**config.mk**
```make
export PLATFORM = asap7
export DESIGN_NAME = mem_port_arbiter
export DESIGN_NICKNAME = d
export VERILOG_FILES = /design/src/rtl/cpe_pkg.sv /design/src/rtl/mem_arb_lat_ctr.sv /design/src/rtl/mem_port_arbiter.sv
export SDC_FILE = /design/constraint.sdc
export NUM_CORES = 1
export LEC_CHECK = 0
export ABC_AREA = 1
export BUFFER_PORTS_ARGS = -buffer_cell BUFx4_ASAP7_75t_R
export CAP_MARGIN = 25
export CORE_MARGIN = 1
export CORE_UTILIZATION = 49
export CORNER = TC
export CTS_BUF_LIST = BUFx8_ASAP7_75t_R
export DETAILED_ROUTE_END_ITERATION = 6
export GPL_TIMING_DRIVEN = 0
export PLACE_DENSITY = 0.77
export SETUP_SLACK_MARGIN = 20.0
export SYNTH_ARGS = -nofsm -noshare
export SYNTH_HDL_FRONTEND = slang
export SYNTH_SLANG_ARGS = --single-unit
```
**constraint.sdc**
```tcl
# times in ps, capacitances in fF
create_clock -name clk -period 257 [get_ports clk]
set_input_delay 25.7 -clock clk [delete_from_list [all_inputs] [get_ports clk]]
set_output_delay 25.7 -clock clk [all_outputs]
set_load 2 [all_outputs]
```
**src/rtl/cpe_pkg.sv**
```systemverilog
// Shared types for the processor memory path: word width, arbiter states and port owners.
package cpe_pkg;

   localparam int unsigned WORD = 16;

   typedef enum logic [1:0] {IDLE, ISSUE, WAIT} arb_state_t;
   typedef enum logic {OWN_I, OWN_D} owner_t;

   // A lone request always wins; on a tie, round-robin favours the port that did not go last.
   function automatic owner_t arb_pick(input logic i_req, input logic d_req, input logic rr,
                                       input owner_t last);
      if (i_req && d_req) begin
         if (rr) return (last == OWN_D) ? OWN_I : OWN_D;
         return OWN_D;
      end
      if (d_req) return OWN_D;
      return OWN_I;
   endfunction

endpackage

```
**src/rtl/mem_arb_lat_ctr.sv**
```systemverilog
// Loadable down-counter that times the memory read latency; term marks the capture cycle.
module mem_arb_lat_ctr #(
   parameter int unsigned MEM_LAT = 1
) (
   input  logic clk,
   input  logic reset,
   input  logic load,
   input  logic dec,
   output logic term
);

   localparam int unsigned CW = $clog2(MEM_LAT + 1);

   logic [CW-1:0] cnt;

   always_ff @(posedge clk or posedge reset) begin
      if (reset) begin
         cnt <= '0;
      end else if (load) begin
         cnt <= CW'(MEM_LAT);
      end else if (dec && (cnt != '0)) begin
         cnt <= cnt - CW'(1);
      end
   end

   assign term = (cnt == CW'(1));

endmodule

```
**src/rtl/mem_port_arbiter.sv**
```systemverilog
// Fetch/load-store arbiter for the single-ported unified memory.
// Define MEM_ARB_RR_EN for round-robin tie-breaking; otherwise D always wins.
module mem_port_arbiter
   import cpe_pkg::*;
#(
   parameter int unsigned ADDR_W  = 16,
   parameter int unsigned DATA_W  = WORD,
   parameter int unsigned MEM_LAT = 1
) (
   input  logic              clk,
   input  logic              reset,
   input  logic              i_req,
   input  logic [ADDR_W-1:0] i_addr,
   output logic              i_ready,
   output logic              i_rvalid,
   output logic [DATA_W-1:0] i_rdata,
   input  logic              d_req,
   input  logic              d_we,
   input  logic [ADDR_W-1:0] d_addr,
   input  logic [DATA_W-1:0] d_wdata,
   output logic              d_ready,
   output logic              d_rvalid,
   output logic [DATA_W-1:0] d_rdata,
   output logic              mem_en,
   output logic              mem_we,
   output logic [ADDR_W-1:0] mem_addr,
   output logic [DATA_W-1:0] mem_wdata,
   input  logic [DATA_W-1:0] mem_rdata,
   output logic              busy
);

   arb_state_t state;
   owner_t     owner;
   owner_t     grant;
   logic       lat_term;

`ifdef MEM_ARB_RR_EN
   owner_t last_owner;

   always_ff @(posedge clk or posedge reset) begin
      if (reset) begin
         last_owner <= OWN_I;
      end else if ((state == IDLE) && (i_req || d_req)) begin
         last_owner <= grant;
      end
   end

   always_comb grant = arb_pick(i_req, d_req, 1'b1, last_owner);
`else
   always_comb grant = arb_pick(i_req, d_req, 1'b0, OWN_I);
`endif

   // mem_we stays high through ISSUE only for a store, so it also selects the exit path.
   mem_arb_lat_ctr #(
      .MEM_LAT(MEM_LAT)
   ) u_lat_ctr (
      .clk  (clk),
      .reset(reset),
      .load ((state == ISSUE) && !mem_we),
      .dec  (state == WAIT),
      .term (lat_term)
   );

   always_ff @(posedge clk or posedge reset) begin
      if (reset) begin
         state     <= IDLE;
         owner     <= OWN_I;
         i_ready   <= 1'b0;
         d_ready   <= 1'b0;
         i_rvalid  <= 1'b0;
         d_rvalid  <= 1'b0;
         mem_en    <= 1'b0;
         mem_we    <= 1'b0;
         mem_addr  <= '0;
         mem_wdata <= '0;
         i_rdata   <= '0;
         d_rdata   <= '0;
      end else begin
         i_ready  <= 1'b0;
         d_ready  <= 1'b0;
         i_rvalid <= 1'b0;
         d_rvalid <= 1'b0;
         mem_en   <= 1'b0;
         mem_we   <= 1'b0;
         unique case (state)
            IDLE: begin
               if (i_req || d_req) begin
                  state  <= ISSUE;
                  owner  <= grant;
                  mem_en <= 1'b1;
                  if (grant == OWN_D) begin
                     d_ready   <= 1'b1;
                     mem_we    <= d_we;
                     mem_addr  <= d_addr;
                     mem_wdata <= d_wdata;
                  end else begin
                     i_ready  <= 1'b1;
                     mem_addr <= i_addr;
                  end
               end
            end
            ISSUE: begin
               state <= mem_we ? IDLE : WAIT;
            end
            WAIT: begin
               if (lat_term) begin
                  state <= IDLE;
                  if (owner == OWN_D) begin
                     d_rdata  <= mem_rdata;
                     d_rvalid <= 1'b1;
                  end else begin
                     i_rdata  <= mem_rdata;
                     i_rvalid <= 1'b1;
                  end
               end
            end
            default: state <= IDLE;
         endcase
      end
   end

   assign busy = (state != IDLE);

endmodule
```
==> results.yml, run 1 <==
cells_and_area:
  n_fill_cell: 600
  n_antenna_cell: 0
  utilization_pct: 73.3
  drive_gt1_share_pct: 35.8
  final_nets: 722
  syn2layout_area_growth_pct: 44.0
  fin_area_um2: 83.4
power_and_ir_drop:
  power_uw: 2130
  cellPowerDensity_mw_per_mm2: 25600
  p_leak_uw: 0.0590
  ir_drop_v: 0.0129
global_route:
  grt_pass1_wl_um: 1990
  grt_max_degree: 31
  grt_util_all_layers_pct: 9.27
  grt_pass1_vias: 4264
  gr-total-overflow: 0
floorplan:
  die_x_um: 12.9
  rows: 39
  dieArea_um2: 166
  core_um2: 114
  start_util_pct: 50.9
  num_io_pins: 140
  die_h_um: 12.9
sta:
  rsz0062_at_grt: "true"
  slew_violations: 0
  relSlewSlack_pct: 74.9
  finalSetupViolCount: 0
  finalCriticalPeriod_ps: 230
  clock_skew_ps: 2.54
  fin_crit_sh_pct: 89.4
  worst_slack_ps: 27.2
  final_hold_viol_count: 0
  max_freq_mhz: 4350
  worst-slew-pin-transition_ps: 80.2
place:
  place_hpwl_um: 931
  place_worst_setup_slack_ps: 5.32
  placedInstanceArea_um2: 78.2
  gp_congestion: 0.536
  port_buffers: 139
critical_path:
  endpoint_kind: "register"
  crit_path_max_fanout: 8
  crit_type: "register to register"
  crit_path_start_kind: "register"
  required_ps: 291
  crit-reg2reg-launch: "state[1]$_DFFE_PP0P_"
  arrival_ps: 264
  startpoint: "state[1]$_DFFE_PP0P_"
  rr_worst_depth: 6
  crit_end: "mem_wdata[0]$_DFFE_PP0P_"
  rr_endpoint: "mem_wdata[0]$_DFFE_PP0P_"
  r2r_slack_ps: 27
cts:
  htreeDepth: 3
  cts_made_buffers: 9
  path_clk_slew_ps: 16
  cts_buffer_depth: 2
  clkSinkCount: 74
  cts_root_buffer: "BUFx8"
  clk_latency_ps: 52
  cts_tree: "done"
worst_hold_path:
  worstHoldPathCells: 3
  hold_class: "input port to register"
logic_synthesis:
  synth_warnings: 1
  syn_inst: 399
  synth-main-ff-cell: "DFFASRHQNx1"
  syn_area_um2: 57.9
  ys_ff_latch: 74
  synth_area_per_cell_um2: 0.145
  synth-seq-area-share_pct: 48.5
  synthArstFlopShare_pct: 100
  yosysUniqueCellTypes: 20
routing:
  drc: 0
  drtAntennaViolNets: 0
  wire_per_inst_um: 1.64
  drt_first_iter_violations: 55
  vias_per_cell: 5.72
  vias: 4204
  drt-total-wl_um: 1210
  firstDrtPassIters: 3
outcome:
  status: "completed"
job:
  maxCapViolations: 0
-- flip-flops by register name (all words and copies together) (netlist names), 2 cells and up --
register   count
mem_wdata     16
d_rdata       16
state          2
i_rdata       16
mem_addr      16
-- how the worst min path moves through the flow --
| stage | slack [ps] | startpoint | endpoint |
|---|---|---|---|
| after floorplan | 29 | d_we | mem_we$_DFF_PP0_ |
| after global placement | 54 | d_we | mem_we$_DFF_PP0_ |
| after detailed placement | 54 | reset | mem_wdata[14]$_DFFE_PP0P_ |
| after CTS | 1 | i_addr[5] | mem_addr[5]$_DFFE_PP0P_ |
| after global routing | 0.3 | i_addr[10] | mem_addr[10]$_DFFE_PP0P_ |
| final | 2 | i_addr[8] | mem_addr[8]$_DFFE_PP0P_ |
-- layer usage --
| metal | wire [um] | vias up | track usage (%) |
|---|---|---|---|
| M2 | 431 | 2258 | 19.5 |
| M7 | 0 | - | 0 |
| M4 | 139 | 72 | 4.86 |
| M3 | 568 | 241 | 17.7 |
| M6 | 0 | 0 | 0 |
| M1 | - | 1633 | - |
| M5 | 66 | 0 | 3.87 |
-- placed cells by master, fill, tap and decap left out, types with 2 or more instances in the layout --
master,n
AND2x2,17
AO21x1,2
BUFx6f,7
DFFASRHQNx1,74
BUFx3,16
TIEHIx1,74
BUFx2,23
NAND3x1,32
BUFx8,12
NOR2x1,21
AOI21x1,32
INVx1,92
OAI21x1,49
BUFx4f,4
INVx2,4
BUFx16f,2
AND3x1,2
NAND2x1,44
BUFx4,139
NAND2x2,6
-- synth_stat cells, drive strengths merged (2+ instances only) --
master | n | share of area, %
INV | 94 | 7.2
DFFASRHQN | 74 | 48
NAND2 | 50 | 7.8
OAI21 | 49 | 9.9
NAND3 | 33 | 9.4
AOI21 | 32 | 6.4
BUF | 22 | 3.8
NOR2 | 22 | 3.4
AND2 | 17 | 2.6
AND3 | 2 | 0.30
AO21 | 2 | 0.30
-- what timing repair did --
action                                 in CTS  in global routing
hold buffers                               18                  0
setup endpoints to repair                  42                 40
endpoints found under the hold margin      33                  0
cloned                                      0                  1
pin swaps                                   0                  3
setup buffers                               2                  8
gates resized for setup                     0                 13
-- final cells by class --
cell class / instances / area [um^2] / area share [%]
sequential: 74 / 28.1 / 33.7
clock inverter: 3 / 0.175 / 0.210
buffer: 22 / 2.43 / 2.92
multi-input combinational: 208 / 23.7 / 28.4
inverter: 94 / 4.16 / 4.99
timing repair buffer: 170 / 17.2 / 20.7
tap: 78 / 2.27 / 2.73
clock buffer: 12 / 2.10 / 2.52
tie: 74 / 3.24 / 3.88
-- metrics by stage --
stage / hold slack [ps] / cells / TNS (ps)
2_1_floorplan: 28.7 / 472 / 0
3_3_place_gp: 54.0 / 689 / -2775
3_5_place_dp: 53.5 / 691 / 0
4_1_cts: 1.37 / 726 / 0
5_1_grt: 0.316 / 735 / 0
6_report: 1.62 / 735 / 0
-- logic make-up (layout without fill, tap and decap cells) --
logic type,after synthesis,after routing,share of synthesized area [%]
and+or+nand+nor,125,125,23.9
buffers and inverters,116,301,10.9
AOI/OAI and AO/OA,83,83,16.6
DFF,74,74,48.5
other,1,74,0.0756
-- power breakdown --
group	total, uW	internal (uW)	switching, uW	leakage, uW
Sequential	634	580	54.7	0.0129
Clock	279	161	118	0.00302
Combinational	1220	533	684	0.0431
Total	2130	1270	857	0.0590
-- critical path: stages, from the launching register on --
cell,delay [ps]
DFFASRHQNx1,80
NAND2x2,34
INVx2,16
NAND2x2,28
BUFx6f,29
NAND2x1,13
OAI21x1,9
Note: power is estimated with default switching activity, not from simulation.
==> run 2: changes to the inputs <==
--- a/config.mk
+++ b/config.mk
@@ -13,6 +13,7 @@
 export CORNER = TC
 export CTS_BUF_LIST = BUFx8_ASAP7_75t_R
 export DETAILED_ROUTE_END_ITERATION = 6
+export GPL_ROUTABILITY_DRIVEN = 0
 export GPL_TIMING_DRIVEN = 0
 export PLACE_DENSITY = 0.77
 export SETUP_SLACK_MARGIN = 20.0
==> constraint.sdc (replaced) <==
# times in ps, capacitances in fF
create_clock -name clk -period 240 [get_ports clk]
set_input_delay 24 -clock clk [delete_from_list [all_inputs] [get_ports clk]]
set_output_delay 24 -clock clk [all_outputs]
set_load 2 [all_outputs]
==> results.yml, run 2 (synthesized netlist as in run 1, its figures left out) <==
power_and_ir_drop:
  power_uw: 2340
  ir_drop_v: 0.0141
  cellPowerDensity_mw_per_mm2: 27200
  p_leak_uw: 0.0618
cells_and_area:
  final_common_cell: "BUFx4"
  drive_gt1_share_pct: 40.4
  n_antenna_cell: 0
  n_fill_cell: 570
  final_nets: 743
  seqCellArea_um2: 28.1
  final_cell_mix: "BUFx4, INVx1, DFFASRHQNx1, TIEHIx1, OAI21x1"
  multi_input_area_um2: 24.8
  syn2layout_area_growth_pct: 48.6
  utilization_pct: 75.6
sta:
  relSlewSlack_pct: 74.9
  rsz0062_at_grt: "true"
  final_hold_viol_count: 0
  worst-slew-pin-transition_ps: 80.2
  clock_skew_ps: 2.83
  finalCriticalPeriod_ps: 218
  max_freq_mhz: 4580
  fin_crit_sh_pct: 91.0
  finalSetupViolCount: 0
  slew_violations: 0
routing:
  drt_first_iter_violations: 47
  drt-total-wl_um: 1240
  wire_per_inst_um: 1.64
  vias: 4250
  drc: 0
  vias_per_cell: 5.62
  firstDrtPassIters: 4
  drtAntennaViolNets: 0
critical_path:
  crit_path_start_kind: "register"
  rr_worst_depth: 6
  crit_path_max_fanout: 5
  crit_type: "register to register"
  arrival_ps: 253
  required_ps: 274
  endpoint_kind: "register"
floorplan:
  core_um2: 114
  die_h_um: 12.9
  rows: 39
  dieArea_um2: 166
  die_x_um: 12.9
  num_io_pins: 140
  start_util_pct: 50.9
place:
  place_hpwl_um: 936
  port_buffers: 139
outcome:
  status: "completed"
job:
  maxCapViolations: 0
global_route:
  busiest_layer: "M2"
  grt_use_m2_pct: 19.9
  grt_pass1_wl_um: 1980
  grt_util_all_layers_pct: 9.36
  grt_max_degree: 24
  grt_pass1_vias: 4179
  use_m3_pct: 17.5
  grt.m4_usage_pct: 5.70
  gr-total-overflow: 0
cts:
  cts_tree: "done"
  cts_made_buffers: 9
  htreeDepth: 3
  path_clk_slew_ps: 15
  clkSinkCount: 74
  clk_latency_ps: 53
  cts_root_buffer: "BUFx8"
  cts_buffer_depth: 2
worst_hold_path:
  hold_class: "input port to register"
  worstHoldPathCells: 3
run 2: area by class of cell:
cell class / count / share of cell area [%]
Inverter: 94 / 4.86
Sequential cell: 74 / 32.6
Tap cell: 78 / 2.64
Clock buffer: 9 / 1.83
Tie cell: 74 / 3.76
Clock inverter: 6 / 0.390
Timing Repair Buffer: 191 / 22.1
Buffer: 22 / 3.03
Multi-Input combinational cell: 208 / 28.8
run 2: critical path: stages, from the launching register on:
cell	delay, ps
DFFASRHQNx1	78
NAND2x2	31
INVx2	16
NAND2x2	22
BUFx6f	29
NAND2x2	11
OAI21x1	9
run 2: power by group:
part,switching [uW],internal (uW)
Combinational,782,620
Clock,129,134
Sequential,56.2,621
run 2: path summary, 6_finish.rpt:
| kind | startpoint | endpoint | slack, ps |
|---|---|---|---|
| max | state[1]$_DFFE_PP0P_ | mem_wdata[0]$_DFFE_PP0P_ | 22 |
| min | i_addr[2] | mem_addr[2]$_DFFE_PP0P_ | 2 |
| max reg2reg | state[1]$_DFFE_PP0P_ | mem_wdata[0]$_DFFE_PP0P_ | 22 |
| min reg2reg | d_rdata[5]$_DFFE_PP0P_ | d_rdata[5]$_DFFE_PP0P_ | 66 |
| max in group asynchronous | reset | i_rdata[5]$_DFFE_PP0P_ | 139 |
| min in group asynchronous | reset | mem_wdata[4]$_DFFE_PP0P_ | 9 |
run 2: repair_timing:
item / 4_1_cts / 5_1_grt
hold endpoints to repair: 39 / 6
hold buffers: 25 / 6
setup buffers: 6 / 10
gates resized for setup: 1 / 26
cloned: 0 / 2
pin swaps: 3 / 2
setup endpoints to repair: 69 / 67
run 2: routing by layer:
metal / routed length [um] / part of all wire (%)
M6: 0 / 0
M2: 435 / 35
M3: 589 / 48
M5: 66 / 5.3
M7: 0 / 0
M4: 149 / 12
run 2: per-stage QoR:
| stage | hold WS, ps | std cells | setup WS [ps] | cell area [um^2] | setup TNS [ps] |
|---|---|---|---|---|---|
| 6_report | 2.03 | 756 | 21.7 | 86.0 | 0 |
| 5_1_grt | 0.136 | 756 | 14.4 | 86.0 | 0 |
| 3_5_place_dp | 51.8 | 692 | -9.26 | 79.2 | -240 |
| 2_1_floorplan | 27.0 | 472 | 3.66 | 61.9 | 0 |
| 4_1_cts | 0.0644 | 738 | 16.3 | 83.5 | 0 |
| 3_3_place_gp | 52.3 | 689 | -53.8 | 78.4 | -3919 |
==> run 3: changes to the inputs <==
--- a/config.mk
+++ b/config.mk
@@ -6,16 +6,17 @@
 export NUM_CORES = 1
 export LEC_CHECK = 0
 export ABC_AREA = 1
-export BUFFER_PORTS_ARGS = -buffer_cell BUFx4_ASAP7_75t_R
 export CAP_MARGIN = 25
 export CORE_MARGIN = 1
 export CORE_UTILIZATION = 49
 export CORNER = TC
-export CTS_BUF_LIST = BUFx8_ASAP7_75t_R
+export CTS_BUF_LIST = BUFx4_ASAP7_75t_R BUFx8_ASAP7_75t_R
+export CTS_CLUSTER_SIZE = 8
 export DETAILED_ROUTE_END_ITERATION = 6
+export DONT_BUFFER_PORTS = 1
 export GPL_ROUTABILITY_DRIVEN = 0
 export GPL_TIMING_DRIVEN = 0
-export PLACE_DENSITY = 0.77
+export PLACE_DENSITY = 0.66
 export SETUP_SLACK_MARGIN = 20.0
 export SYNTH_ARGS = -nofsm -noshare
 export SYNTH_HDL_FRONTEND = slang
==> results.yml, run 3 (synthesized netlist as in run 1, its figures left out) <==
global_route:
  use_m3_pct: 19.2
  grt_pass1_wl_um: 1970
  grt_pass1_vias: 4118
  grt.m4_usage_pct: 4.81
  grt_use_m2_pct: 18.4
  gr-total-overflow: 0
  grt_max_degree: 28
  grt_util_all_layers_pct: 9.36
  busiest_layer: "M3"
sta:
  whs_ps: 2.72
  rsz0062_at_grt: "true"
  finalSetupViolCount: 0
  finalCriticalPeriod_ps: 229
  clock_skew_ps: 3.50
  final_hold_viol_count: 0
  fin_crit_sh_pct: 95.5
  max_freq_mhz: 4360
  fin_tns_setup_ps: 0
  worst-slew-pin-transition_ps: 122
  relSlewSlack_pct: 62.0
  slew_violations: 0
cells_and_area:
  instances_no_fill: 749
  n_antenna_cell: 0
  final_cell_mix: "BUFx2, INVx1, DFFASRHQNx1, TIEHIx1, OAI21x1"
  final_common_cell: "BUFx2"
  syn2layout_area_growth_pct: 42.0
  final_nets: 735
  drive_gt1_share_pct: 40.7
routing:
  drt_first_iter_violations: 122
  vias: 4400
  vias_per_cell: 5.87
  drt-total-wl_um: 1310
  firstDrtPassIters: 4
  drtAntennaViolNets: 0
  wire_per_inst_um: 1.75
  drc: 0
power_and_ir_drop:
  p_clk_share_pct: 11.6
  combPwrFrac_pct: 56.2
  swShare_pct: 45.5
  p_seq_share_pct: 32.2
  ir_drop_v: 0.0155
  power.internal_uw: 1140
  power.switching_uw: 951
  p_leak_uw: 0.0549
  cellPowerDensity_mw_per_mm2: 25400
floorplan:
  die_h_um: 12.9
  rows: 39
  num_io_pins: 140
  core_um2: 114
  die_x_um: 12.9
  start_util_pct: 50.9
  dieArea_um2: 166
worst_hold_path:
  hold_class: "input port to register"
place:
  place_hpwl_um: 853
  port_buffers: 0
  place_inst: 552
critical_path:
  crit_type: "register to register"
  crit_path_start_kind: "register"
  endpoint_kind: "register"
  required_ps: 285
  crit_path_max_fanout: 7
  arrival_ps: 274
cts:
  clkSinkCount: 74
  clk_latency_ps: 62
  cts_buffer_depth: 2
  cts_tree: "done"
  cts_root_buffer: "BUFx4"
  path_clk_slew_ps: 23
  htreeDepth: 3
  cts_made_buffers: 9
job:
  maxCapViolations: 0
outcome:
  status: "completed"
## run 3: cell types whose count changed in the layout (fill, tap and decap cells not counted), sizes merged
cell / change
INV: -2
BUF: -5
## run 3: worst paths after layout
| check | from | endpoint | slack (ps) | depth (start not counted) |
|---|---|---|---|---|
| worst max-delay path | state[1]$_DFFE_PP0P_ | d_rdata[5]$_DFFE_PP0P_ | 11 | 6 |
| worst min-delay path | mem_rdata[2] | i_rdata[2]$_DFFE_PP0P_ | 3 | 4 |
| worst max register to register | state[1]$_DFFE_PP0P_ | d_rdata[5]$_DFFE_PP0P_ | 11 | 6 |
| worst min register to register | d_rdata[14]$_DFFE_PP0P_ | d_rdata[14]$_DFFE_PP0P_ | 75 | 3 |
| max in group asynchronous | reset | i_rdata[15]$_DFFE_PP0P_ | 163 | 5 |
| min in group asynchronous | reset | d_ready$_DFF_PP0_ | 13 | 5 |
## run 3: metal layers
metal	wire (um)	vias to the layer above
M1	-	1654
M2	416	2347
M3	650	294
M4	166	105
M5	81	0
M6	0	0
M7	0	-
## run 3: repair_timing
action,4_1_cts,5_1_grt
setup buffers,13,8
pin swaps,9,8
gates resized for setup,31,9
endpoints found under the hold margin,93,22
hold buffers,118,37
gates cloned,4,1
setup endpoints to repair,71,66
## run 3: power by group through the flow
stage,Sequential [uW],Clock (uW),Combinational (uW)
floorplan,687,0,877
global placement,693,0,962
detailed placement,692,0,975
CTS,674,247,1120
global route,683,259,1230
finish,674,243,1170
## run 3: per-stage QoR
step | setup slack (ps) | area (um^2) | total power [uW] | utilization [%]
floorplan | 3.66 | 61.9 | 1560 | -
global placement | -34.5 | 64.2 | 1650 | 56.5
detailed placement | -14.6 | 64.8 | 1670 | 57.0
CTS | 8.47 | 77.8 | 2040 | 68.4
global route | 2.12 | 82.2 | 2180 | 72.3
finish | 10.8 | 82.2 | 2090 | 72.3
## run 3: area by class of cell
class,count,area [um^2]
Fill cell,548,31.5
Sequential cell,74,28.1
Multi-Input combinational cell,208,25.5
Timing Repair Buffer,183,14.6
Inverter,94,4.18
Tie cell,74,3.24
Buffer,22,2.61
Tap cell,78,2.27
Clock buffer,12,1.44
Clock inverter,4,0.292
## run 3: worst max-delay path: stages (launching register included)
cell and delay (ps):
DFFASRHQNx1 78, BUFx3 30, BUFx6f 18, NOR3x2 26, BUFx6f 32, NAND3x1 12
NAND2x1 13
